This run uses the ASAP7 PDK with modified .lib files. The gates' delay, capacitance and power values were changed, so the results differ from those of the original ASAP7. The other PDK files (.lef, .gds, wire RC) are unchanged.

**config.mk**
```make
export PLATFORM = asap7
export DESIGN_NAME = sar_ctrl_10b
export DESIGN_NICKNAME = d
export VERILOG_FILES = /design/src/rtl/sar_ctrl_10b.sv
export SDC_FILE = /design/constraint.sdc
export NUM_CORES = 1
export LEC_CHECK = 0
export BC_NLDM_LIB_FILES = /design/modified/asap7sc7p5t_AO_RVT_FF_nldm_211120.lib /design/modified/asap7sc7p5t_INVBUF_RVT_FF_nldm_220122.lib /design/modified/asap7sc7p5t_OA_RVT_FF_nldm_211120.lib /design/modified/asap7sc7p5t_SIMPLE_RVT_FF_nldm_211120.lib /design/modified/asap7sc7p5t_SEQ_RVT_FF_nldm_220123.lib
export BUFFER_PORTS_ARGS = -buffer_cell BUFx2_ASAP7_75t_R
export CAP_MARGIN = 0
export CORE_MARGIN = 1.5
export CORE_UTILIZATION = 35
export CORNER = BC
export DETAILED_ROUTE_END_ITERATION = 8
export PLACE_DENSITY = 0.68
export REMOVE_ABC_BUFFERS = 1
export SETUP_SLACK_MARGIN = 10.0
export SLEW_MARGIN = 20
export SYNTH_ARGS = -nofsm -noshare
export SYNTH_HDL_FRONTEND = slang
export SYNTH_SLANG_ARGS = --single-unit
```
**constraint.sdc**
```tcl
# times in ps, capacitances in fF
create_clock -name clk -period 298 [get_ports clk]
set_input_delay 14.9 -clock clk [delete_from_list [all_inputs] [get_ports clk]]
set_output_delay 14.9 -clock clk [all_outputs]
set_load 2 [all_outputs]
```
**src/rtl/sar_ctrl_10b.sv**
```systemverilog
// SAR ADC sequencer: track/sample, binary-search bit trials against a
// handshaked comparator with per-trial timeout, and an end-of-conversion pulse.
module sar_ctrl_10b #(
  parameter int unsigned NBITS         = 10,
  parameter int unsigned SAMPLE_CYCLES = 2,
  parameter int unsigned TIMEOUT       = 8
) (
  input  logic             clk,
  input  logic             rst,
  input  logic             start,
  input  logic             cont,
  input  logic             comp_result,
  input  logic             comp_done,
  output logic             sample,
  output logic [NBITS-1:0] dac_code,
  output logic [NBITS-1:0] data_out,
  output logic             eoc,
  output logic             busy,
  output logic             timeout_err
);

  localparam int unsigned IW = (NBITS > 1) ? $clog2(NBITS) : 1;
  localparam int unsigned SW = $clog2(SAMPLE_CYCLES + 1);
  localparam int unsigned TW = $clog2(TIMEOUT + 1);
  localparam logic [NBITS-1:0] ONE = NBITS'(1);

  typedef enum logic [1:0] {
    S_IDLE    = 2'd0,
    S_SAMPLE  = 2'd1,
    S_CONVERT = 2'd2,
    S_DONE    = 2'd3
  } state_t;

  state_t           state, state_d;
  logic [NBITS-1:0] work, work_d;
  logic [NBITS-1:0] data_d, dac_d;
  logic [IW-1:0]    idx, idx_d;
  logic [SW-1:0]    scnt, scnt_d;
  logic [TW-1:0]    wcnt, wcnt_d;
  logic             err_d;
  logic             resolve, bit_val;

  // State register plus datapath; outputs registered from next-state values
  // so they line up with the state they describe.
  always_ff @(posedge clk) begin
    if (rst) begin
      state       <= S_IDLE;
      work        <= '0;
      idx         <= '0;
      scnt        <= '0;
      wcnt        <= '0;
      sample      <= 1'b0;
      dac_code    <= '0;
      data_out    <= '0;
      eoc         <= 1'b0;
      busy        <= 1'b0;
      timeout_err <= 1'b0;
    end else begin
      state       <= state_d;
      work        <= work_d;
      idx         <= idx_d;
      scnt        <= scnt_d;
      wcnt        <= wcnt_d;
      sample      <= (state_d == S_SAMPLE);
      dac_code    <= dac_d;
      data_out    <= data_d;
      eoc         <= (state_d == S_DONE);
      busy        <= (state_d != S_IDLE);
      timeout_err <= err_d;
    end
  end

  // Next-state, trial resolution and next output values.
  always_comb begin
    state_d = state;
    work_d  = work;
    idx_d   = idx;
    scnt_d  = scnt;
    wcnt_d  = wcnt;
    data_d  = data_out;
    err_d   = timeout_err;
    dac_d   = '0;
    resolve = 1'b0;
    bit_val = 1'b0;

    case (state)
      S_IDLE: begin
        if (start) begin
          state_d = S_SAMPLE;
          scnt_d  = '0;
          err_d   = 1'b0;
        end
      end
      S_SAMPLE: begin
        if (scnt == SW'(SAMPLE_CYCLES - 1)) begin
          state_d = S_CONVERT;
          work_d  = '0;
          idx_d   = IW'(NBITS - 1);
          wcnt_d  = '0;
        end else begin
          scnt_d = scnt + SW'(1);
        end
      end
      S_CONVERT: begin
        // A missing comparator answer forces the bit to 0 after TIMEOUT cycles.
        if (comp_done) begin
          resolve = 1'b1;
          bit_val = comp_result;
        end else if (wcnt == TW'(TIMEOUT - 1)) begin
          resolve = 1'b1;
          err_d   = 1'b1;
        end else begin
          wcnt_d = wcnt + TW'(1);
        end
        if (resolve) begin
          work_d[idx] = bit_val;
          wcnt_d      = '0;
          if (idx == '0) begin
            state_d = S_DONE;
            data_d  = work_d;
          end else begin
            idx_d = idx - IW'(1);
          end
        end
      end
      S_DONE: begin
        if (cont || start) begin
          state_d = S_SAMPLE;
          scnt_d  = '0;
        end else begin
          state_d = S_IDLE;
        end
      end
      default: state_d = S_IDLE;
    endcase

    if (state_d == S_CONVERT) begin
      dac_d = work_d | (ONE << idx_d);
    end
  end

endmodule

```
**asap7_excerpts/config.mk**
```make
# Excerpt of asap7/config.mk
# The design's config.mk overrides what is set with ?=.
export DONT_USE_CELLS          = *x1p*_ASAP7* *xp*_ASAP7*
export DONT_USE_CELLS          += SDF* ICG*
export MIN_ROUTING_LAYER       ?= M2
export MIN_CLK_ROUTING_LAYER   ?= M4
export MAX_ROUTING_LAYER       ?= M7
```
**asap7_excerpts/tech.lef**
```lef
# Excerpt of asap7/lef/asap7_tech_1x_201209.lef
LAYER M2
  TYPE ROUTING ;
  DIRECTION HORIZONTAL ;
  WIDTH 0.018 ;
  PITCH 0.045 0.036 ;
END M2
LAYER M3
  TYPE ROUTING ;
  DIRECTION VERTICAL ;
  PITCH 0.036 ;
  WIDTH 0.018 ;
END M3
LAYER M4
  TYPE ROUTING ;
  DIRECTION HORIZONTAL ;
  PITCH 0.048 ;
  WIDTH 0.024 ;
END M4
LAYER M5
  TYPE ROUTING ;
  DIRECTION VERTICAL ;
  PITCH 0.048 ;
  WIDTH 0.024 ;
END M5
LAYER M6
  TYPE ROUTING ;
  DIRECTION HORIZONTAL ;
  PITCH 0.064 ;
  WIDTH 0.032 ;
END M6
LAYER M7
  TYPE ROUTING ;
  DIRECTION VERTICAL ;
  PITCH 0.064 ;
  WIDTH 0.032 ;
  TYPE ROUTING ;
  DIRECTION VERTICAL ;
END M7
# Excerpt of asap7/lef/asap7sc7p5t_28_R_1x_220121a.lef
SITE asap7sc7p5t
  CLASS CORE ;
  SIZE 0.054 BY 0.270 ;
END asap7sc7p5t
```
**asap7_excerpts/setRC.tcl**
```tcl
# Excerpt of asap7/setRC.tcl
# kohm/um and fF/um, for estimates until the routed wires are extracted.
set_layer_rc -layer M2 -resistance 4.62311E-02 -capacitance 1.84542E-01
set_layer_rc -layer M3 -resistance 3.63251E-02 -capacitance 1.53955E-01
set_layer_rc -layer M4 -resistance 2.03083E-02 -capacitance 1.89434E-01
set_layer_rc -layer M5 -resistance 1.93005E-02 -capacitance 1.71593E-01
set_layer_rc -layer M6 -resistance 1.18619E-02 -capacitance 1.76146E-01
set_layer_rc -layer M7 -resistance 1.25311E-02 -capacitance 1.47030E-01
set_wire_rc -signal -resistance 3.23151E-02 -capacitance 1.73323E-01
set_wire_rc -clock -resistance 5.13971E-02 -capacitance 1.44549E-01
```
**asap7_excerpts/modified/cells.lib**
```liberty
/* Modified .lib (not the original ASAP7 values) */
/* An excerpt, not the whole library; the values are the modified ones that the flow read. It holds,
   for a selection of cell families, the type with the most instances after synthesis (run 1). It
   also covers part of the worst setup path after layout (run 1). Delay tables are given for some
   arcs of that path, cut to the rows and columns near its slews and loads. Of an arc's conditions,
   only those that set its delay on the path are kept. The other tables are samples, cut to their
   first index points. All files have the units and conditions of the first. Everything else is left
   out. */
/* /design/modified/asap7sc7p5t_AO_RVT_FF_nldm_211120.lib (modified) */
library (asap7sc7p5t_AO_RVT_FF_nldm_211120) {
  delay_model : table_lookup;
  capacitive_load_unit (1,ff);
  leakage_power_unit : "1pW";
  time_unit : "1ps";
  voltage_unit : "1V";
  nom_voltage : 0.77;
  lu_table_template (delay_template_7x7_x1) {
    variable_1 : input_net_transition;
    variable_2 : total_output_net_capacitance;
  }
  cell (AO21x1_ASAP7_75t_R) {
    area : 0.08748;
    leakage_power () {
      value : 45.1083;
    }
    pin (Y) {
      direction : output;
      function : "(A1 * A2) + (B)";
      max_capacitance : 46.08;
      timing () {
        related_pin : "A2";
        timing_sense : positive_unate;
        timing_type : combinational;
        cell_fall (delay_template_7x7_x1) {
          index_1 ("10, 20, 40");
          index_2 ("0.72, 1.44, 2.88, 5.76");
          values ( \
            "16.6822, 19.104, 23.3176, 31.0544", \
            "19.5898, 22.0455, 26.2951, 34.0342", \
            "23.7107, 26.2369, 30.5294, 38.4377" \
          );
        }
      }
    }
    pin (A1) {
      direction : input;
      capacitance : 0.558007;
    }
    pin (A2) {
      direction : input;
      capacitance : 0.570756;
    }
    pin (B) {
      direction : input;
      capacitance : 0.571017;
    }
  }
  cell (AO32x1_ASAP7_75t_R) {
    area : 0.11664;
    pin (Y) {
      direction : output;
      function : "(A1 * A2 * A3) + (B1 * B2)";
      max_capacitance : 46.08;
      timing () {
        related_pin : "B2";
        timing_sense : positive_unate;
        timing_type : combinational;
        when : "(A1 * A2 * !A3 * B1)";
        cell_rise (delay_template_7x7_x1) {
          index_1 ("20, 40");
          index_2 ("0.72, 1.44, 2.88");
          values ( \
            "21.6714, 24.7856, 29.9888", \
            "24.6677, 27.8541, 33.1303" \
          );
        }
      }
    }
    pin (A1) {
      direction : input;
      capacitance : 0.50034;
    }
    pin (A2) {
      direction : input;
      capacitance : 0.422763;
    }
    pin (A3) {
      direction : input;
      capacitance : 0.465703;
    }
    pin (B1) {
      direction : input;
      capacitance : 0.437318;
    }
    pin (B2) {
      direction : input;
      capacitance : 0.39878;
    }
  }
}
/* /design/modified/asap7sc7p5t_INVBUF_RVT_FF_nldm_220122.lib (modified) */
library (asap7sc7p5t_INVBUF_RVT_FF_nldm_211120) {
  lu_table_template (delay_template_7x7_x1) {
    variable_1 : input_net_transition;
    variable_2 : total_output_net_capacitance;
  }
  cell (BUFx2_ASAP7_75t_R) {
    area : 0.0729;
    leakage_power () {
      value : 73.062;
    }
    pin (Y) {
      direction : output;
      function : "A";
      max_capacitance : 92.16;
    }
    pin (A) {
      direction : input;
      capacitance : 0.611665;
    }
  }
  cell (BUFx3_ASAP7_75t_R) {
    area : 0.08748;
    pin (Y) {
      direction : output;
      function : "A";
      max_capacitance : 92.16;
      timing () {
        related_pin : "A";
        timing_sense : positive_unate;
        timing_type : combinational;
        cell_fall (delay_template_7x7_x1) {
          index_1 ("10, 20, 40");
          index_2 ("2.88, 5.76, 11.52");
          values ( \
            "21.8691, 25.7168, 32.5322", \
            "26.2434, 30.0983, 36.9319", \
            "32.9348, 36.9606, 43.9287" \
          );
        }
      }
    }
    pin (A) {
      direction : input;
      capacitance : 0.735124;
    }
  }
  cell (INVx1_ASAP7_75t_R) {
    area : 0.04374;
    leakage_power () {
      value : 21.5267;
    }
    pin (Y) {
      direction : output;
      function : "!A";
      max_capacitance : 46.08;
      timing () {
        related_pin : "A";
        timing_sense : negative_unate;
        timing_type : combinational;
        cell_rise (delay_template_7x7_x1) {
          index_1 ("5, 10, 20");
          index_2 ("0.72, 1.44, 2.88");
          values ( \
            "6.53804, 9.02404, 13.892", \
            "8.3986, 11.141, 15.987", \
            "11.0317, 14.6743, 20.4144" \
          );
        }
      }
    }
    pin (A) {
      direction : input;
      capacitance : 0.608507;
    }
  }
}
/* /design/modified/asap7sc7p5t_OA_RVT_FF_nldm_211120.lib (modified) */
library (asap7sc7p5t_OA_RVT_FF_nldm_211120) {
  lu_table_template (delay_template_7x7_x1) {
    variable_1 : input_net_transition;
    variable_2 : total_output_net_capacitance;
  }
  cell (OA211x2_ASAP7_75t_R) {
    area : 0.11664;
    leakage_power () {
      value : 71.4155;
    }
    pin (Y) {
      direction : output;
      function : "(A1 * B * C) + (A2 * B * C)";
      max_capacitance : 92.16;
      timing () {
        related_pin : "B";
        timing_sense : positive_unate;
        timing_type : combinational;
        when : "(A1 * A2 * C)";
        cell_fall (delay_template_7x7_x1) {
          index_1 ("5, 10");
          index_2 ("5.76, 11.52");
          values ( \
            "55.4785, 68.3602", \
            "58.151, 71.0292" \
          );
        }
      }
    }
    pin (A1) {
      direction : input;
      capacitance : 0.481638;
    }
    pin (A2) {
      direction : input;
      capacitance : 0.507673;
    }
    pin (B) {
      direction : input;
      capacitance : 0.388945;
    }
    pin (C) {
      direction : input;
      capacitance : 0.398062;
    }
  }
}
/* /design/modified/asap7sc7p5t_SIMPLE_RVT_FF_nldm_211120.lib (modified) */
library (asap7sc7p5t_SIMPLE_RVT_FF_nldm_250407) {
  lu_table_template (delay_template_7x7) {
    variable_1 : input_net_transition;
    variable_2 : total_output_net_capacitance;
  }
  power_lut_template (power_template_7x7) {
    variable_1 : input_transition_time;
    variable_2 : total_output_net_capacitance;
  }
  cell (AND2x2_ASAP7_75t_R) {
    area : 0.08748;
    cell_leakage_power : 52.092;
    leakage_power () {
      value : 52.092;
    }
    pin (Y) {
      direction : output;
      function : "(A * B)";
      max_capacitance : 92.16;
      timing () {
        related_pin : "A";
        timing_sense : positive_unate;
        timing_type : combinational;
        cell_rise (delay_template_7x7) {
          index_1 ("5, 10");
          index_2 ("1.44, 2.88");
          values ( \
            "23.3091, 27.3003", \
            "24.8649, 28.8523" \
          );
        }
      }
      internal_power () {
        related_pin : "B";
        rise_power (power_template_7x7) {
          index_1 ("5, 10");
          index_2 ("1.44, 2.88");
          values ( \
            "0.56015, 0.578855", \
            "0.55168, 0.56803" \
          );
        }
      }
    }
    pin (A) {
      direction : input;
      capacitance : 0.503319;
    }
    pin (B) {
      direction : input;
      capacitance : 0.51354;
    }
  }
  cell (NAND2x1_ASAP7_75t_R) {
    area : 0.08748;
    cell_leakage_power : 40.1625;
    leakage_power () {
      value : 40.1625;
    }
    pin (Y) {
      direction : output;
      function : "(!A) + (!B)";
      max_capacitance : 46.08;
      timing () {
        related_pin : "A";
        timing_sense : negative_unate;
        timing_type : combinational;
        cell_rise (delay_template_7x7) {
          index_1 ("5, 10");
          index_2 ("0.72, 1.44");
          values ( \
            "13.7262, 17.2702", \
            "16.6273, 20.1925" \
          );
        }
      }
      internal_power () {
        related_pin : "B";
        rise_power (power_template_7x7) {
          index_1 ("5, 10, 20");
          index_2 ("0.72, 1.44, 2.88");
          values ( \
            "0.31338, 0.342626, 0.369385", \
            "0.285821, 0.311195, 0.340708", \
            "0.276078, 0.291258, 0.311622" \
          );
        }
      }
    }
    pin (A) {
      direction : input;
      capacitance : 1.12214;
    }
    pin (B) {
      direction : input;
      capacitance : 1.12377;
    }
  }
  cell (NOR2x1_ASAP7_75t_R) {
    area : 0.08748;
    cell_leakage_power : 37.6158;
    leakage_power () {
      value : 37.6158;
    }
    pin (Y) {
      direction : output;
      function : "(!A * !B)";
      max_capacitance : 46.08;
    }
    pin (A) {
      direction : input;
      capacitance : 0.860658;
    }
    pin (B) {
      direction : input;
      capacitance : 0.87231;
    }
  }
  cell (NOR3x1_ASAP7_75t_R) {
    area : 0.16038;
    pin (Y) {
      direction : output;
      function : "(!A * !B * !C)";
      max_capacitance : 46.08;
      timing () {
        related_pin : "B";
        timing_sense : negative_unate;
        timing_type : combinational;
        cell_fall (delay_template_7x7) {
          index_1 ("10, 20, 40");
          index_2 ("1.44, 2.88, 5.76");
          values ( \
            "11.4365, 14.8789, 21.5836", \
            "14.2759, 17.9053, 24.6387", \
            "18.3166, 23.0315, 30.7781" \
          );
        }
      }
    }
    pin (A) {
      direction : input;
      capacitance : 1.13383;
    }
    pin (B) {
      direction : input;
      capacitance : 1.10323;
    }
    pin (C) {
      direction : input;
      capacitance : 1.07219;
    }
  }
  cell (OR3x1_ASAP7_75t_R) {
    area : 0.08748;
    cell_leakage_power : 31.3069;
    leakage_power () {
      value : 31.3069;
    }
    pin (Y) {
      direction : output;
      function : "(A) + (B) + (C)";
      max_capacitance : 46.08;
      timing () {
        related_pin : "A";
        timing_sense : positive_unate;
        timing_type : combinational;
        cell_rise (delay_template_7x7) {
          index_1 ("5, 10, 20");
          index_2 ("0.72, 1.44, 2.88");
          values ( \
            "14.1795, 17.1339, 22.6714", \
            "16.1769, 19.1351, 24.6833", \
            "18.9053, 21.9061, 27.5302" \
          );
        }
      }
    }
    pin (A) {
      direction : input;
      capacitance : 0.705991;
    }
    pin (B) {
      direction : input;
      capacitance : 0.662242;
    }
    pin (C) {
      direction : input;
      capacitance : 0.697969;
    }
  }
}
/* /design/modified/asap7sc7p5t_SEQ_RVT_FF_nldm_220123.lib (modified) */
library (asap7sc7p5t_SEQ_RVT_FF_nldm_220123) {
  lu_table_template (delay_template_7x7) {
    variable_1 : input_net_transition;
    variable_2 : total_output_net_capacitance;
  }
  power_lut_template (passive_power_template_7x1) {
    variable_1 : input_transition_time;
  }
  cell (DFFHQNx1_ASAP7_75t_R) {
    area : 0.2916;
    leakage_power () {
      value : 67.8141;
    }
    pin (QN) {
      direction : output;
      function : "IQN";
      max_capacitance : 46.08;
      timing () {
        related_pin : "CLK";
        timing_sense : non_unate;
        timing_type : rising_edge;
        cell_rise (delay_template_7x7) {
          index_1 ("20, 40, 80");
          index_2 ("1.44, 2.88, 5.76, 11.52");
          values ( \
            "52.3558, 59.2718, 70.8518, 91.1172", \
            "57.0699, 63.9835, 75.5621, 95.8272", \
            "63.196, 70.111, 81.6914, 101.944" \
          );
        }
      }
    }
    pin (CLK) {
      direction : input;
      capacitance : 0.475029;
      internal_power () {
        when : "(!D * !QN)";
        fall_power (passive_power_template_7x1) {
          index_1 ("5, 10");
          values ( \
            "1.10221, 1.09331" \
          );
        }
      }
    }
    pin (D) {
      direction : input;
      capacitance : 0.565429;
    }
    ff (IQN,IQNN) {
      clocked_on : "CLK";
      next_state : "!D";
    }
  }
}
```
(results with the modified .lib)
Word-level counts from Yosys, hierarchy flattened
Cells that the tools add are included.
Word-level totals
  word-level logic and storage cells: 82
  register bits after elaboration: 46
  bits of input ports: 6
Operators by class
  eq/ne operators: 16
  shift-type cells: 1
  $add $sub $neg: 3
  bitwise logic cells: 2
  $lt $le $gt $ge: 2
  multiplexer cells: 34
  reductions and logical operators: 13
Operators with widths (number)
  two-way mux 4 bit: 7
  two-way mux 10 bit: 2
  one-hot mux 10 bit (2 select lines): 1
  one-hot mux 4 bit (2 select lines): 2
  two-way mux 2 bit: 7
  != test 2 bit, second input constant: 6
  AND reduction 4 bit: 3
  bitwise mux 10 bit: 1
  two-way mux 1 bit: 10
  OR 10 bit: 1
  left shift 1 x 4 -> 10 bit, first input constant: 1
  equality test 2 bit, second input constant: 4
  one-hot mux 2 bit (4 select lines): 1
  equality test 2 x 1 -> 1 bit, second input constant: 3
  != test 3 bit, second input constant: 2
  one-hot mux 2 bit (3 select lines): 1
  nonzero test 2 bit: 3
  < comparator 4 x 5 -> 1 bit, second input constant: 1
  adder 4 x 1 -> 4 bit, second input constant: 1
  demux 1 bit (select 4 bit): 1
  equality test 4 x 3 -> 1 bit, second input constant: 1
  greater-or-equal comparator 4 x 1 -> 1 bit, second input constant: 1
  zero test 4 bit: 1
  subtractor 4 x 1 -> 4 bit, second input constant: 1
  other kinds (9): 9

Depth between registers and ports, before layout
Gate-level depths: netlist (run 1).
  depth after elaboration: 9
  depth in mapped cells: 8
  gate-level depth less buffers: 6

Least setup slack after synthesis (run 1)
No wires, ideal clock.
  path type: flip-flop to flip-flop
  start point: register idx[2]
  end point: register state[0]
  path slack: 6.1 ps
  stages on the path, launching flop included: 7
  data arrival time: 273.3 ps
  library setup time: 18.5 ps
  path buffers: 2
  period minus slack after synthesis: 291.9 ps
  cell sequence: DFFHQNx1 -> AND2x2 -> AND4x2 -> AND2x4 -> BUFx6f -> BUFx6f -> OA211x2
Between the ends
  word-level cells in the longest chain between the ends: 4
RTL lines
  start: declaration: line 37  | logic [IW-1:0] idx, idx_d;
  start signal: assignment: line 61  | idx <= idx_d;
  zero test 4 bit: line 118  | if (idx == '0) begin
  two-way mux 2 bit: line 118
  two-way mux 2 bit: line 115  | if (resolve) begin
  one-hot mux 2 bit (4 select lines): line 86  | case (state)
  end signal: assignment: line 59  | state <= state_d;
  end: declaration: line 34  | state_t state, state_d;
Every way passes these cells.
A chain may end at the register's enable or synchronous reset.

Worst setup path after layout (run 1)
  start point: register wcnt[1]
  end point: register dac_code[1]
Between the ends
  word-level cells in the longest chain between the ends: 9
RTL lines
  start: declaration: line 39  | logic [TW-1:0] wcnt, wcnt_d;
  start signal: assignment: line 63  | wcnt <= wcnt_d;
  equality test 4 x 3 -> 1 bit (*): line 109  | end else if (wcnt == TW'(TIMEOUT - 1)) begin
  two-way mux 1 bit (*): line 109
  two-way mux 1 bit (*): line 106  | if (comp_done) begin
  two-way mux 1 bit (*): line 86
  two-way mux 2 bit: line 115
  one-hot mux 2 bit (4 select lines): line 86
  equality test 2 bit: line 137  | if (state_d == S_CONVERT) begin
  inverter 1 bit (no source line)
  OR reduction 2 bit (no source line)
  end signal: assignment: line 53  | dac_code <= '0;
  end signal: assignment: line 65  | dac_code <= dac_d;
  end: declaration: line 15  | output logic [NBITS-1:0] dac_code,
Mark *: on every way between the ends. The rest lies on a longest branch, timed or not. The select of a mux whose other input is x is not followed.

Cells and area after synthesis (run 1), for the excerpt's cell types
Cells by type
  DFFHQNx1: number 46, total area 13.414 um2
  INVx1: number 35, total area 1.531 um2
  NAND2x1: number 21, total area 1.837 um2
  AND2x2: number 19, total area 1.662 um2
  AO21x1: number 17, total area 1.487 um2
  NOR2x1: number 12, total area 1.050 um2
  AO32x1: number 11, total area 1.283 um2
  OA211x2: number 11, total area 1.283 um2
  OR3x1: number 8, total area 0.700 um2
  BUFx2: number 6, total area 0.437 um2
  BUFx3: number 3, total area 0.262 um2
  NOR3x1: number 1, total area 0.160 um2
  other types (18): number 59, total area 7.173 um2
  total: number 249, total area 32.280 um2

Cell delays on the worst setup path of the routed design (run 1)
Loads are pin plus wire capacitance. Wire resistance can move a delay away from a plain table lookup.
Launch
  path type: flip-flop to flip-flop
  launch clock arrival: 58.9 ps
Arc by arc
  DFFHQNx1: arc CLK to QN, edge in and out rise to rise, input wire delay 0.0 ps, input transition 38.1 ps, output load 3.14 fF, arc delay 64.5 ps, arrival at the output 123.4 ps
  NOR3x1: arc B to Y, edge in and out rise to fall, input wire delay 0.2 ps, input transition 35.2 ps, output load 2.62 fF, arc delay 20.9 ps, arrival at the output 144.6 ps
  AO21x1: arc A2 to Y, edge in and out fall to fall, input wire delay 0.1 ps, input transition 24.1 ps, output load 5.34 fF, arc delay 33.1 ps, arrival at the output 177.8 ps
  BUFx3: arc A to Y, edge in and out fall to fall, input wire delay 1.2 ps, input transition 35.2 ps, output load 4.91 fF, arc delay 34.0 ps, arrival at the output 213.0 ps
  AO21x1: arc A2 to Y, edge in and out fall to fall, input wire delay 0.3 ps, input transition 18.0 ps, output load 0.46 fF, arc delay 18.1 ps, arrival at the output 231.4 ps
  OA211x2: arc B to Y, edge in and out fall to fall, input wire delay 0.0 ps, input transition 6.9 ps, output load 6.26 fF, arc delay 56.9 ps, arrival at the output 288.3 ps
  NOR2x1: arc B to Y, edge in and out fall to rise, input wire delay 1.9 ps, input transition 40.7 ps, output load 1.72 fF, arc delay 16.0 ps, arrival at the output 306.2 ps
  AO32x1: arc B2 to Y, edge in and out rise to rise, input wire delay 0.1 ps, input transition 20.8 ps, output load 0.84 fF, arc delay 22.3 ps, arrival at the output 328.6 ps
End of the path
  data arrival time: 328.7 ps
  required time: 345.0 ps
  path slack: 16.3 ps

(results with the modified .lib)
==> results of run 1 <==
==> repair_timing <==
item | in CTS | in global routing
hold buffers | 4 | 0
gates resized for setup | 0 | 2
endpoints found under the setup margin | 0 | 4
setup buffers | 0 | 0
hold endpoints to repair | 11 | 0
==> worst paths after layout <==
kind / to / slack [ps]
max: dac_code[1] / 16
min: busy / 9
max reg2reg: dac_code[1] / 16
min reg2reg: scnt[1] / 48
==> power groups by stage <==
stage	clock network, mW	logic [mW]	registers (mW)
2_1_floorplan	0	0.0368	0.376
3_3_place_gp	0	0.0535	0.375
3_5_place_dp	0	0.0538	0.375
4_1_cts	0.108	0.0546	0.362
5_1_grt	0.115	0.0571	0.363
6_report	0.106	0.0548	0.362
==> worst max-delay path: stages, from the launching register on <==
cell      delay (ps)
DFFHQNx1          65
NOR3x1            21
AO21x1            33
BUFx3             34
AO21x1            18
OA211x2           57
NOR2x1            16
AO32x1            22
==> cell usage in the layout (no fill, tap or decap) <==
cell type | netlist | final
AOI221x1 | 1 | 1
BUFx3 | 3 | 19
NOR3x1 | 1 | 1
BUFx6f | 4 | 1
AND2x4 | 2 | 2
AO32x1 | 11 | 11
BUFx2 | 6 | 38
OR4x2 | 1 | 1
NAND2x2 | 1 | 2
OR2x2 | 1 | 1
AND2x2 | 19 | 19
OR4x1 | 4 | 4
DFFHQNx2 | 0 | 1
AND4x1 | 5 | 5
AND4x2 | 1 | 1
AO211x2 | 1 | 1
AND3x1 | 13 | 13
AO21x1 | 17 | 17
OAI22x1 | 9 | 9
OA22x2 | 1 | 1
AOI211x1 | 4 | 4
BUFx8 | 0 | 1
NAND2x1 | 21 | 20
OA211x2 | 11 | 11
OA21x2 | 5 | 5
INVx1 | 35 | 35
INVx3 | 0 | 1
INVx2 | 1 | 1
NOR2x1 | 12 | 12
AOI22x1 | 1 | 1
OR3x1 | 8 | 8
AOI21x1 | 4 | 4
DFFHQNx1 | 46 | 45
==> cell type report <==
cell class	count	share of cell area, %
multi-input cells	154	42.3
flip-flops and latches	46	35.4
repair buffers	53	11.1
well taps	70	5.38
inverters	36	4.19
clock buffers	6	1.42
clock inverters	1	0.192
==> registers in the layout, summed over array words and instances, names as in the netlist <==
| signal | count |
|---|---|
| timeout_err | 1 |
| scnt | 2 |
| dac_code | 10 |
| wcnt | 4 |
| sample | 1 |
| data_out | 10 |
| state | 2 |
| eoc | 1 |
| idx | 4 |
| busy | 1 |
| work | 10 |
==> per-stage QoR <==
stage	setup slack (ps)	util, %	cell area [sq um]	std cells
floorplan	-36.7	-	31.0	236
finish	16.3	42.0	37.9	366
CTS	15.0	41.9	37.9	366
global placement	20.7	40.9	37.0	355
detailed placement	16.7	40.9	37.0	355
global route	10.0	42.0	37.9	366
==> kinds of logic after synthesis <==
group,after synthesis
flip-flops,46
buffers and inverters,49
AND/OR/NAND/NOR,89
AO/OA/AOI/OAI,65
==> layer usage <==
metal	part of all wire [%]	up-vias	routed length (um)
M5	3.4	0	21
M2	40	1202	246
M4	8.4	23	51
M7	0	-	0
M1	-	950	-
M6	0	0	0
M3	48	117	290
==> flow_results.xml, run 1 <==
<?xml version="1.0" encoding="UTF-8"?>
<metrics>
  <group name="synth">
    <metric name="synth_cells" unit="">249</metric>
    <metric name="asyncSetResetFlopFracSynth" unit="%">0</metric>
    <metric name="synth_top_area_share" unit="%">41.6</metric>
    <metric name="dominantRegCellSynth" unit="">DFFHQNx1</metric>
    <metric name="synth-compound-area-share" unit="%">24.1</metric>
    <metric name="synth_seq_area_share" unit="%">41.6</metric>
    <metric name="synth.area.top_cells" unit="">DFFHQNx1 42%, NAND2x1 5.7%, AND2x2 5.1%, INVx1 4.7%, AO21x1 4.6%</metric>
    <metric name="synth_cell_types" unit="">30</metric>
    <metric name="yosysMostFrequentCell" unit="">DFFHQNx1</metric>
    <metric name="synth.yosys.warnings" unit="">1</metric>
    <metric name="syn-cell-area" unit="sq um">32.3</metric>
    <metric name="adder_cell_fraction_of_synth_area" unit="%">0</metric>
    <metric name="post_synth_and_or_nand_nor_area_fraction" unit="%">25.5</metric>
    <metric name="synth_top_area_cell" unit="">DFFHQNx1</metric>
    <metric name="synth.ff_latch_count" unit="">46</metric>
    <metric name="synth_comb_area_leader" unit="">simple AND/OR/NAND/NOR gates</metric>
    <metric name="synth-xor-area-share" unit="%">0</metric>
    <metric name="post_synth.cell_area_avg" unit="sq um">0.130</metric>
    <metric name="synth.top_cells.by_count" unit="">46 x DFFHQNx1, 35 x INVx1, 21 x NAND2x1, 19 x AND2x2, 17 x AO21x1</metric>
  </group>
  <group name="die">
    <metric name="ioPinCount" unit="">30</metric>
    <metric name="die_height" unit="um">12.6</metric>
    <metric name="floorplan.die_area" unit="sq um">159</metric>
    <metric name="total_core_area" unit="sq um">90.3</metric>
    <metric name="initial_core_utilization" unit="%">35.7</metric>
    <metric name="fp.dieW" unit="um">12.6</metric>
    <metric name="placement_rows" unit="">35</metric>
  </group>
  <group name="timing">
    <metric name="timing.max_slew.rel_slack" unit="%">67.7</metric>
    <metric name="worstMarginPinSlew" unit="ps">103</metric>
    <metric name="post-route-min-period" unit="ps">282</metric>
    <metric name="timing.final.hold_violations" unit="">0</metric>
    <metric name="worst_hold_slack" unit="ps">8.64</metric>
    <metric name="worst_clock_skew" unit="ps">4.77</metric>
    <metric name="unrepaired_setup_endpoints_after_global_routing" unit="">no</metric>
    <metric name="final_period_utilization" unit="%">94.5</metric>
    <metric name="setup-violations-final" unit="">0</metric>
    <metric name="report.final.slew_viol_count" unit="">0</metric>
    <metric name="maxClockFrequency" unit="MHz">3550</metric>
    <metric name="setup_total_negative_slack" unit="ps">0</metric>
  </group>
  <group name="route">
    <metric name="wire_per_inst" unit="um">1.67</metric>
    <metric name="ant_nets" unit="">0</metric>
    <metric name="post-route-drc-count" unit="">0</metric>
    <metric name="drt_iter0_markers" unit="">40</metric>
    <metric name="finalWirelength" unit="um">610</metric>
    <metric name="drtPass1Iterations" unit="">3</metric>
    <metric name="route.vias.total" unit="">2292</metric>
    <metric name="routed_via_density" unit="">6.26</metric>
  </group>
  <group name="setup_path">
    <metric name="critPathCaptureType" unit="">register</metric>
    <metric name="worstReg2RegStart" unit="">wcnt[1]</metric>
    <metric name="crit_fanout" unit="">8</metric>
    <metric name="worst_ep_arrival_time" unit="ps">329</metric>
    <metric name="worstPathRequired" unit="ps">345</metric>
    <metric name="worst_r2r_path_depth" unit="">7</metric>
    <metric name="critPathLaunchType" unit="">register</metric>
    <metric name="setup.worst_path.class" unit="">register to register</metric>
    <metric name="critical_path.startpoint" unit="">wcnt[1]</metric>
  </group>
  <group name="place">
    <metric name="hpwl" unit="um">470</metric>
    <metric name="finalWeightedCongestion" unit="">0.522</metric>
    <metric name="placement.io_buffers" unit="">29</metric>
  </group>
  <group name="cts">
    <metric name="cts-htree-levels" unit="">2</metric>
    <metric name="cts.sink_count" unit="">46</metric>
    <metric name="clock_path_buffers" unit="">2</metric>
    <metric name="total_clock_buffers_created_by_cts" unit="">5</metric>
    <metric name="cts.reportedPaths.clkPinSlew" unit="ps">38</metric>
    <metric name="clk_latency" unit="ps">59</metric>
    <metric name="tritoncts" unit="">done</metric>
    <metric name="clock_tree.root_cell" unit="">BUFx2</metric>
  </group>
  <group name="power_and_ir_drop">
    <metric name="net-switching-power" unit="mW">0.101</metric>
    <metric name="static-leakage-power" unit="nW">14.7</metric>
    <metric name="total_power" unit="mW">0.523</metric>
    <metric name="design_internal_power" unit="mW">0.423</metric>
    <metric name="vdd.ir_drop.worst" unit="V">0.00311</metric>
    <metric name="power.share.sequential" unit="%">69.2</metric>
    <metric name="clockPowerShare" unit="%">20.3</metric>
    <metric name="switching_share" unit="%">19.2</metric>
    <metric name="power.density_cell_area" unit="nW/um^2">13800</metric>
    <metric name="power.combinational.fraction" unit="%">10.5</metric>
  </group>
  <group name="cells_and_area">
    <metric name="drive_above_1_share" unit="%">35.8</metric>
    <metric name="area_growth" unit="%">17.5</metric>
    <metric name="layout.nets" unit="">302</metric>
    <metric name="ff_latch_area" unit="sq um">13.4</metric>
    <metric name="diodes" unit="">0</metric>
    <metric name="filler_cell_count" unit="">461</metric>
    <metric name="multiInputGateArea" unit="sq um">16.1</metric>
  </group>
  <group name="grt">
    <metric name="grt_start_max_net_pins" unit="">20</metric>
    <metric name="vias_in_the_first_global_route" unit="">2149</metric>
    <metric name="globalRoute.busiestLayer" unit="">M2</metric>
    <metric name="grt_util_m2" unit="%">10.6</metric>
    <metric name="globalRoutem3Util" unit="%">9.26</metric>
    <metric name="grt_first_pass_wirelength" unit="um">989</metric>
    <metric name="global_route.usage.total" unit="%">4.72</metric>
    <metric name="gr-total-overflow" unit="">0</metric>
    <metric name="groute.layer.m4.usage" unit="%">1.47</metric>
  </group>
  <group name="worst_hold_path">
    <metric name="worst_hold_path.num_cells" unit="">4</metric>
    <metric name="timing.hold.worst.start" unit="">start</metric>
    <metric name="holdCritPathClass" unit="">input pin to register</metric>
  </group>
  <group name="flow_run">
    <metric name="drv_cap" unit="">0</metric>
  </group>
  <group name="status">
    <metric name="outcome" unit="">complete, no violations</metric>
  </group>
</metrics>
No activity file was read; power rests on OpenSTA's default activity.
==> run 2, diff against run 1 <==
RECOVER_POWER = 50   (was unset)
REMOVE_ABC_BUFFERS = unset   (was 1)
(results with the modified .lib)
==> flow_results.xml, run 2 (synthesis results as in run 1) <==
<?xml version="1.0" encoding="UTF-8"?>
<metrics>
  <group name="timing">
    <metric name="setup-violations-final" unit="">0</metric>
    <metric name="worst_clock_skew" unit="ps">5.57</metric>
    <metric name="timing.final.hold_violations" unit="">0</metric>
    <metric name="worstMarginPinSlew" unit="ps">105</metric>
    <metric name="report.final.slew_viol_count" unit="">0</metric>
    <metric name="post-route-min-period" unit="ps">283</metric>
    <metric name="unrepaired_setup_endpoints_after_global_routing" unit="">no</metric>
    <metric name="maxClockFrequency" unit="MHz">3540</metric>
    <metric name="setup_total_negative_slack" unit="ps">0</metric>
    <metric name="timing.max_slew.rel_slack" unit="%">67.3</metric>
    <metric name="final_period_utilization" unit="%">94.8</metric>
    <metric name="worst_case_setup_margin_in_the_final_layout" unit="ps">15.4</metric>
  </group>
  <group name="setup_path">
    <metric name="critPathCaptureType" unit="">register</metric>
    <metric name="crit_fanout" unit="">8</metric>
    <metric name="critical_path.startpoint" unit="">wcnt[0]</metric>
    <metric name="setup.worst_path.class" unit="">register to register</metric>
    <metric name="worstPathRequired" unit="ps">345</metric>
    <metric name="worstReg2RegStart" unit="">wcnt[0]</metric>
    <metric name="worst-r2r-setup-slack" unit="ps">15</metric>
    <metric name="critPathLaunchType" unit="">register</metric>
    <metric name="worst_ep_arrival_time" unit="ps">330</metric>
  </group>
  <group name="power_and_ir_drop">
    <metric name="static-leakage-power" unit="nW">14.8</metric>
    <metric name="vdd.ir_drop.worst" unit="V">0.00287</metric>
    <metric name="total_power" unit="mW">0.555</metric>
    <metric name="power.density_cell_area" unit="nW/um^2">14600</metric>
  </group>
  <group name="route">
    <metric name="wire_per_inst" unit="um">1.70</metric>
    <metric name="route.vias.total" unit="">2318</metric>
    <metric name="ant_nets" unit="">0</metric>
    <metric name="drt_iter0_markers" unit="">59</metric>
    <metric name="routed_via_density" unit="">6.33</metric>
    <metric name="drtPass1Iterations" unit="">2</metric>
    <metric name="finalWirelength" unit="um">623</metric>
    <metric name="post-route-drc-count" unit="">0</metric>
  </group>
  <group name="cts">
    <metric name="clock_tree.root_cell" unit="">BUFx2</metric>
    <metric name="clock_path_buffers" unit="">2</metric>
    <metric name="total_clock_buffers_created_by_cts" unit="">5</metric>
    <metric name="cts.reportedPaths.clkPinSlew" unit="ps">41</metric>
    <metric name="cts.sink_count" unit="">46</metric>
    <metric name="tritoncts" unit="">done</metric>
    <metric name="clk_latency" unit="ps">60</metric>
    <metric name="cts-htree-levels" unit="">2</metric>
  </group>
  <group name="grt">
    <metric name="global_route.usage.total" unit="%">4.77</metric>
    <metric name="gr-total-overflow" unit="">0</metric>
    <metric name="grt_start_max_net_pins" unit="">20</metric>
    <metric name="vias_in_the_first_global_route" unit="">2115</metric>
    <metric name="grt_first_pass_wirelength" unit="mm">1.00</metric>
  </group>
  <group name="place">
    <metric name="post-place-ws" unit="ps">16.6</metric>
    <metric name="placement.io_buffers" unit="">29</metric>
    <metric name="dpl.cell_count" unit="">352</metric>
    <metric name="finalWeightedCongestion" unit="">0.549</metric>
    <metric name="detailed_place.area" unit="sq um">36.8</metric>
    <metric name="hpwl" unit="um">481</metric>
  </group>
  <group name="cells_and_area">
    <metric name="final_design_area_no_fill" unit="sq um">38.1</metric>
    <metric name="instances_no_fill" unit="">366</metric>
    <metric name="layout_common_cells" unit="">46 x DFFHQNx1, 41 x BUFx2, 35 x INVx1</metric>
    <metric name="area_growth" unit="%">18.0</metric>
    <metric name="diodes" unit="">0</metric>
    <metric name="multiInputGateArea" unit="sq um">16.0</metric>
    <metric name="ff_latch_area" unit="sq um">13.4</metric>
    <metric name="drive_above_1_share" unit="%">34.8</metric>
    <metric name="filler_cell_count" unit="">454</metric>
    <metric name="leading_cell_type_in_the_layout_fill_and_taps_excluded" unit="">DFFHQNx1</metric>
    <metric name="top_regs" unit="">dac_code (10), data_out (10), work (10)</metric>
    <metric name="layout.nets" unit="">301</metric>
  </group>
  <group name="status">
    <metric name="outcome" unit="">complete, no violations</metric>
  </group>
  <group name="die">
    <metric name="floorplan.die_area" unit="sq um">159</metric>
    <metric name="initial_core_utilization" unit="%">35.7</metric>
    <metric name="placement_rows" unit="">35</metric>
    <metric name="fp.dieW" unit="um">12.6</metric>
    <metric name="total_core_area" unit="sq um">90.3</metric>
    <metric name="die_height" unit="um">12.6</metric>
    <metric name="ioPinCount" unit="">30</metric>
  </group>
  <group name="synth">
    <metric name="synth_nets" unit="">255</metric>
  </group>
  <group name="worst_hold_path">
    <metric name="timing.hold.worst.start" unit="">start</metric>
    <metric name="holdCritPathClass" unit="">input pin to register</metric>
  </group>
  <group name="flow_run">
    <metric name="drv_cap" unit="">0</metric>
  </group>
</metrics>
## run 2: layout make-up
cell class	count	area share, %
Clock buffer	7	2.18
Clock inverter	1	0.191
Inverter	36	4.17
Multi-Input combinational cell	154	42.0
Sequential cell	46	35.2
Tap cell	70	5.36
Timing Repair Buffer	52	10.9
## run 2: repair_timing
action,4_1_cts,5_1_grt
setup endpoints to repair,0,7
resized for setup,0,1
setup buffers,0,2
hold buffers,4,0
endpoints found under the hold margin,13,0
## run 2: layer usage
layer  vias up  wire length (um)  part of all wire, %  GRT usage [%]
M5           0                17                  2.7           1.39
M4          19                53                  8.5           1.67
M3         137               282                   45           8.85
M6           0                 0                    0              0
M1         949                 -                    -              -
M7           -                 0                    0              0
M2        1213               270                   43           11.4
## run 2: report_power, final
group	internal (mW)	switching (mW)	total, mW	leakage, nW
logic	0.0259	0.0282	0.0541	10.8
registers	0.359	0.00276	0.362	3.40
clock network	0.0663	0.0720	0.138	0.599
## run 2: worst paths after layout
path                            cells after the start           to
worst min register to register                      1      wcnt[2]
worst min-delay path                                4         busy
worst max register to register                      7  dac_code[1]
worst max-delay path                                7  dac_code[1]
## run 2: stage by stage
step           utilization [%]  hold slack [ps]
6_report                  42.2             6.22
5_1_grt                   42.2             5.17
4_1_cts                   42.1             4.37
3_5_place_dp              40.8             47.2
3_3_place_gp              40.8             45.7
2_1_floorplan                -             21.0
## run 2: critical path: stages, from the launching register on
cell      delay, ps
DFFHQNx1         71
NOR3x1           21
AO21x1           29
BUFx2            34
AO21x1           19
OA211x2          56
NOR2x1           16
AO32x1           22
==> run 3, diff against run 2 <==
GPL_ROUTABILITY_DRIVEN = 0   (was unset)
PLACE_DENSITY = 0.66   (was 0.68)
clock period = 280 ps   (was 298 ps; I/O delays follow)
(results with the modified .lib)
==> flow_results.xml, run 3 (synthesis results as in run 1) <==
<?xml version="1.0" encoding="UTF-8"?>
<metrics>
  <group name="power_and_ir_drop">
    <metric name="static-leakage-power" unit="nW">16.1</metric>
    <metric name="vdd.ir_drop.worst" unit="V">0.00262</metric>
    <metric name="switching_share" unit="%">20.1</metric>
    <metric name="clockPowerShare" unit="%">23.0</metric>
    <metric name="power.combinational.fraction" unit="%">11.1</metric>
    <metric name="power.share.sequential" unit="%">65.9</metric>
    <metric name="power.density_cell_area" unit="nW/um^2">14900</metric>
    <metric name="design_internal_power" unit="mW">0.467</metric>
    <metric name="net-switching-power" unit="mW">0.118</metric>
  </group>
  <group name="timing">
    <metric name="timing.max_slew.rel_slack" unit="%">58.7</metric>
    <metric name="report.final.slew_viol_count" unit="">0</metric>
    <metric name="maxClockFrequency" unit="MHz">3720</metric>
    <metric name="final_period_utilization" unit="%">96.1</metric>
    <metric name="worstMarginPinSlew" unit="ps">132</metric>
    <metric name="setup-violations-final" unit="">0</metric>
    <metric name="timing.final.hold_violations" unit="">0</metric>
    <metric name="unrepaired_setup_endpoints_after_global_routing" unit="">yes</metric>
    <metric name="post-route-min-period" unit="ps">269</metric>
    <metric name="worst_clock_skew" unit="ps">6.97</metric>
  </group>
  <group name="die">
    <metric name="fp.dieW" unit="um">12.6</metric>
    <metric name="die_height" unit="um">12.6</metric>
    <metric name="initial_core_utilization" unit="%">35.7</metric>
    <metric name="ioPinCount" unit="">30</metric>
    <metric name="placement_rows" unit="">35</metric>
    <metric name="floorplan.die_area" unit="sq um">159</metric>
    <metric name="total_core_area" unit="sq um">90.3</metric>
  </group>
  <group name="cells_and_area">
    <metric name="top_regs" unit="">dac_code (10), data_out (10), work (10)</metric>
    <metric name="layout.nets" unit="">309</metric>
    <metric name="area_growth" unit="%">21.4</metric>
    <metric name="layout_common_cells" unit="">43 x DFFHQNx1, 41 x BUFx2, 35 x INVx1</metric>
    <metric name="drive_above_1_share" unit="%">38.5</metric>
    <metric name="instances_no_fill" unit="">374</metric>
    <metric name="leading_cell_type_in_the_layout_fill_and_taps_excluded" unit="">DFFHQNx1</metric>
    <metric name="finish.utilization" unit="%">43.4</metric>
    <metric name="final_design_area_no_fill" unit="sq um">39.2</metric>
    <metric name="diodes" unit="">0</metric>
    <metric name="filler_cell_count" unit="">455</metric>
  </group>
  <group name="worst_hold_path">
    <metric name="worst_hold_path.num_cells" unit="">4</metric>
    <metric name="timing.hold.worst.start" unit="">start</metric>
    <metric name="worst_hold_path.endpoint" unit="">busy</metric>
    <metric name="holdCritPathClass" unit="">input pin to register</metric>
  </group>
  <group name="cts">
    <metric name="clock_path_buffers" unit="">2</metric>
    <metric name="cts.sink_count" unit="">46</metric>
    <metric name="total_clock_buffers_created_by_cts" unit="">5</metric>
    <metric name="cts.reportedPaths.clkPinSlew" unit="ps">45</metric>
    <metric name="clk_latency" unit="ps">62</metric>
    <metric name="clock_tree.root_cell" unit="">BUFx2</metric>
    <metric name="tritoncts" unit="">done</metric>
    <metric name="cts-htree-levels" unit="">2</metric>
  </group>
  <group name="route">
    <metric name="drtPass1Iterations" unit="">2</metric>
    <metric name="routed_via_density" unit="">6.32</metric>
    <metric name="post-route-drc-count" unit="">0</metric>
    <metric name="route.vias.total" unit="">2362</metric>
    <metric name="wire_per_inst" unit="um">1.70</metric>
    <metric name="finalWirelength" unit="um">636</metric>
    <metric name="drt_iter0_markers" unit="">40</metric>
    <metric name="ant_nets" unit="">0</metric>
  </group>
  <group name="grt">
    <metric name="grt_start_max_net_pins" unit="">25</metric>
    <metric name="vias_in_the_first_global_route" unit="">2179</metric>
    <metric name="gr-total-overflow" unit="">0</metric>
    <metric name="grt_first_pass_wirelength" unit="mm">1.01</metric>
    <metric name="global_route.usage.total" unit="%">4.80</metric>
  </group>
  <group name="place">
    <metric name="detailed_place.area" unit="sq um">37.2</metric>
    <metric name="dpl.cell_count" unit="">354</metric>
    <metric name="placement.io_buffers" unit="">29</metric>
    <metric name="hpwl" unit="um">465</metric>
  </group>
  <group name="setup_path">
    <metric name="worst-r2r-setup-slack" unit="ps">11</metric>
    <metric name="critPathCaptureType" unit="">register</metric>
    <metric name="worstReg2RegStart" unit="">state[1]</metric>
    <metric name="worst_ep_arrival_time" unit="ps">318</metric>
    <metric name="critPathLaunchType" unit="">register</metric>
    <metric name="setup.worst_path.class" unit="">register to register</metric>
    <metric name="worst_r2r_path_depth" unit="">7</metric>
    <metric name="crit_fanout" unit="">7</metric>
    <metric name="worstPathRequired" unit="ps">329</metric>
    <metric name="r2r_end" unit="">dac_code[8]</metric>
  </group>
  <group name="flow_run">
    <metric name="drv_cap" unit="">0</metric>
  </group>
  <group name="synth">
    <metric name="synth_nets" unit="">255</metric>
  </group>
  <group name="status">
    <metric name="outcome" unit="">complete, no violations</metric>
  </group>
</metrics>
-- run 3: worst max path at each step --
stage,start,endpoint,slack (ps)
finish,state[1],dac_code[8],11
detailed placement,wcnt[1],work[0],2
CTS,state[1],dac_code[9],11
floorplan,idx[0],state[0],-3
global route,state[1],dac_code[8],7
global placement,wcnt[1],work[0],6
-- run 3: power by group through the flow --
stage | logic (mW) | registers, mW | clock network (mW)
finish | 0.0649 | 0.386 | 0.135
global placement | 0.0580 | 0.400 | 0
global route | 0.0676 | 0.387 | 0.145
detailed placement | 0.0582 | 0.400 | 0
CTS | 0.0629 | 0.386 | 0.137
floorplan | 0.0471 | 0.399 | 0
-- run 3: layout make-up --
| type | count | area (sq um) | share of cell area (%) |
|---|---|---|---|
| inverters | 36 | 1.62 | 4.13 |
| well taps | 70 | 2.04 | 5.21 |
| clock buffers | 6 | 0.598 | 1.53 |
| multi-input cells | 154 | 16.2 | 41.4 |
| flip-flops and latches | 46 | 13.5 | 34.3 |
| clock inverters | 2 | 0.190 | 0.484 |
| repair buffers | 60 | 5.04 | 12.9 |
-- run 3: timing repair --
action,in CTS,in global routing
hold buffers,4,0
resized for setup,4,2
setup buffers,4,3
cloned,0,1
endpoints found under the hold margin,13,0
setup endpoints to repair,21,21
pin swaps,4,8
-- run 3: per-layer routing --
layer | global-route usage, % | vias to the layer above | routed length, um
M3 | 8.66 | 111 | 296
M4 | 1.45 | 22 | 51
M6 | 0 | 0 | 0
M5 | 1.72 | 0 | 19
M2 | 11.7 | 1264 | 268
M1 | - | 965 | -
M7 | 0 | - | 0
-- run 3: per-stage QoR --
stage               hold slack, ps  worst slack (ps)  TNS (ps)  total power [mW]
finish                        2.33              10.9         0             0.585
global route                 0.712              6.95         0             0.599
CTS                           2.37              11.0         0             0.586
detailed placement            45.0              2.09         0             0.458
global placement              45.6              5.85         0             0.458
floorplan                     20.1             -3.16     -28.2             0.446
-- run 3: worst max-delay path, cell delays in order, from the launching register on --
cell and delay [ps]:
DFFHQNx2 67, INVx4 12, OR4x2 49, BUFx6f 26
AO32x1 35, INVx1 11, AND3x1 31, AO32x1 23
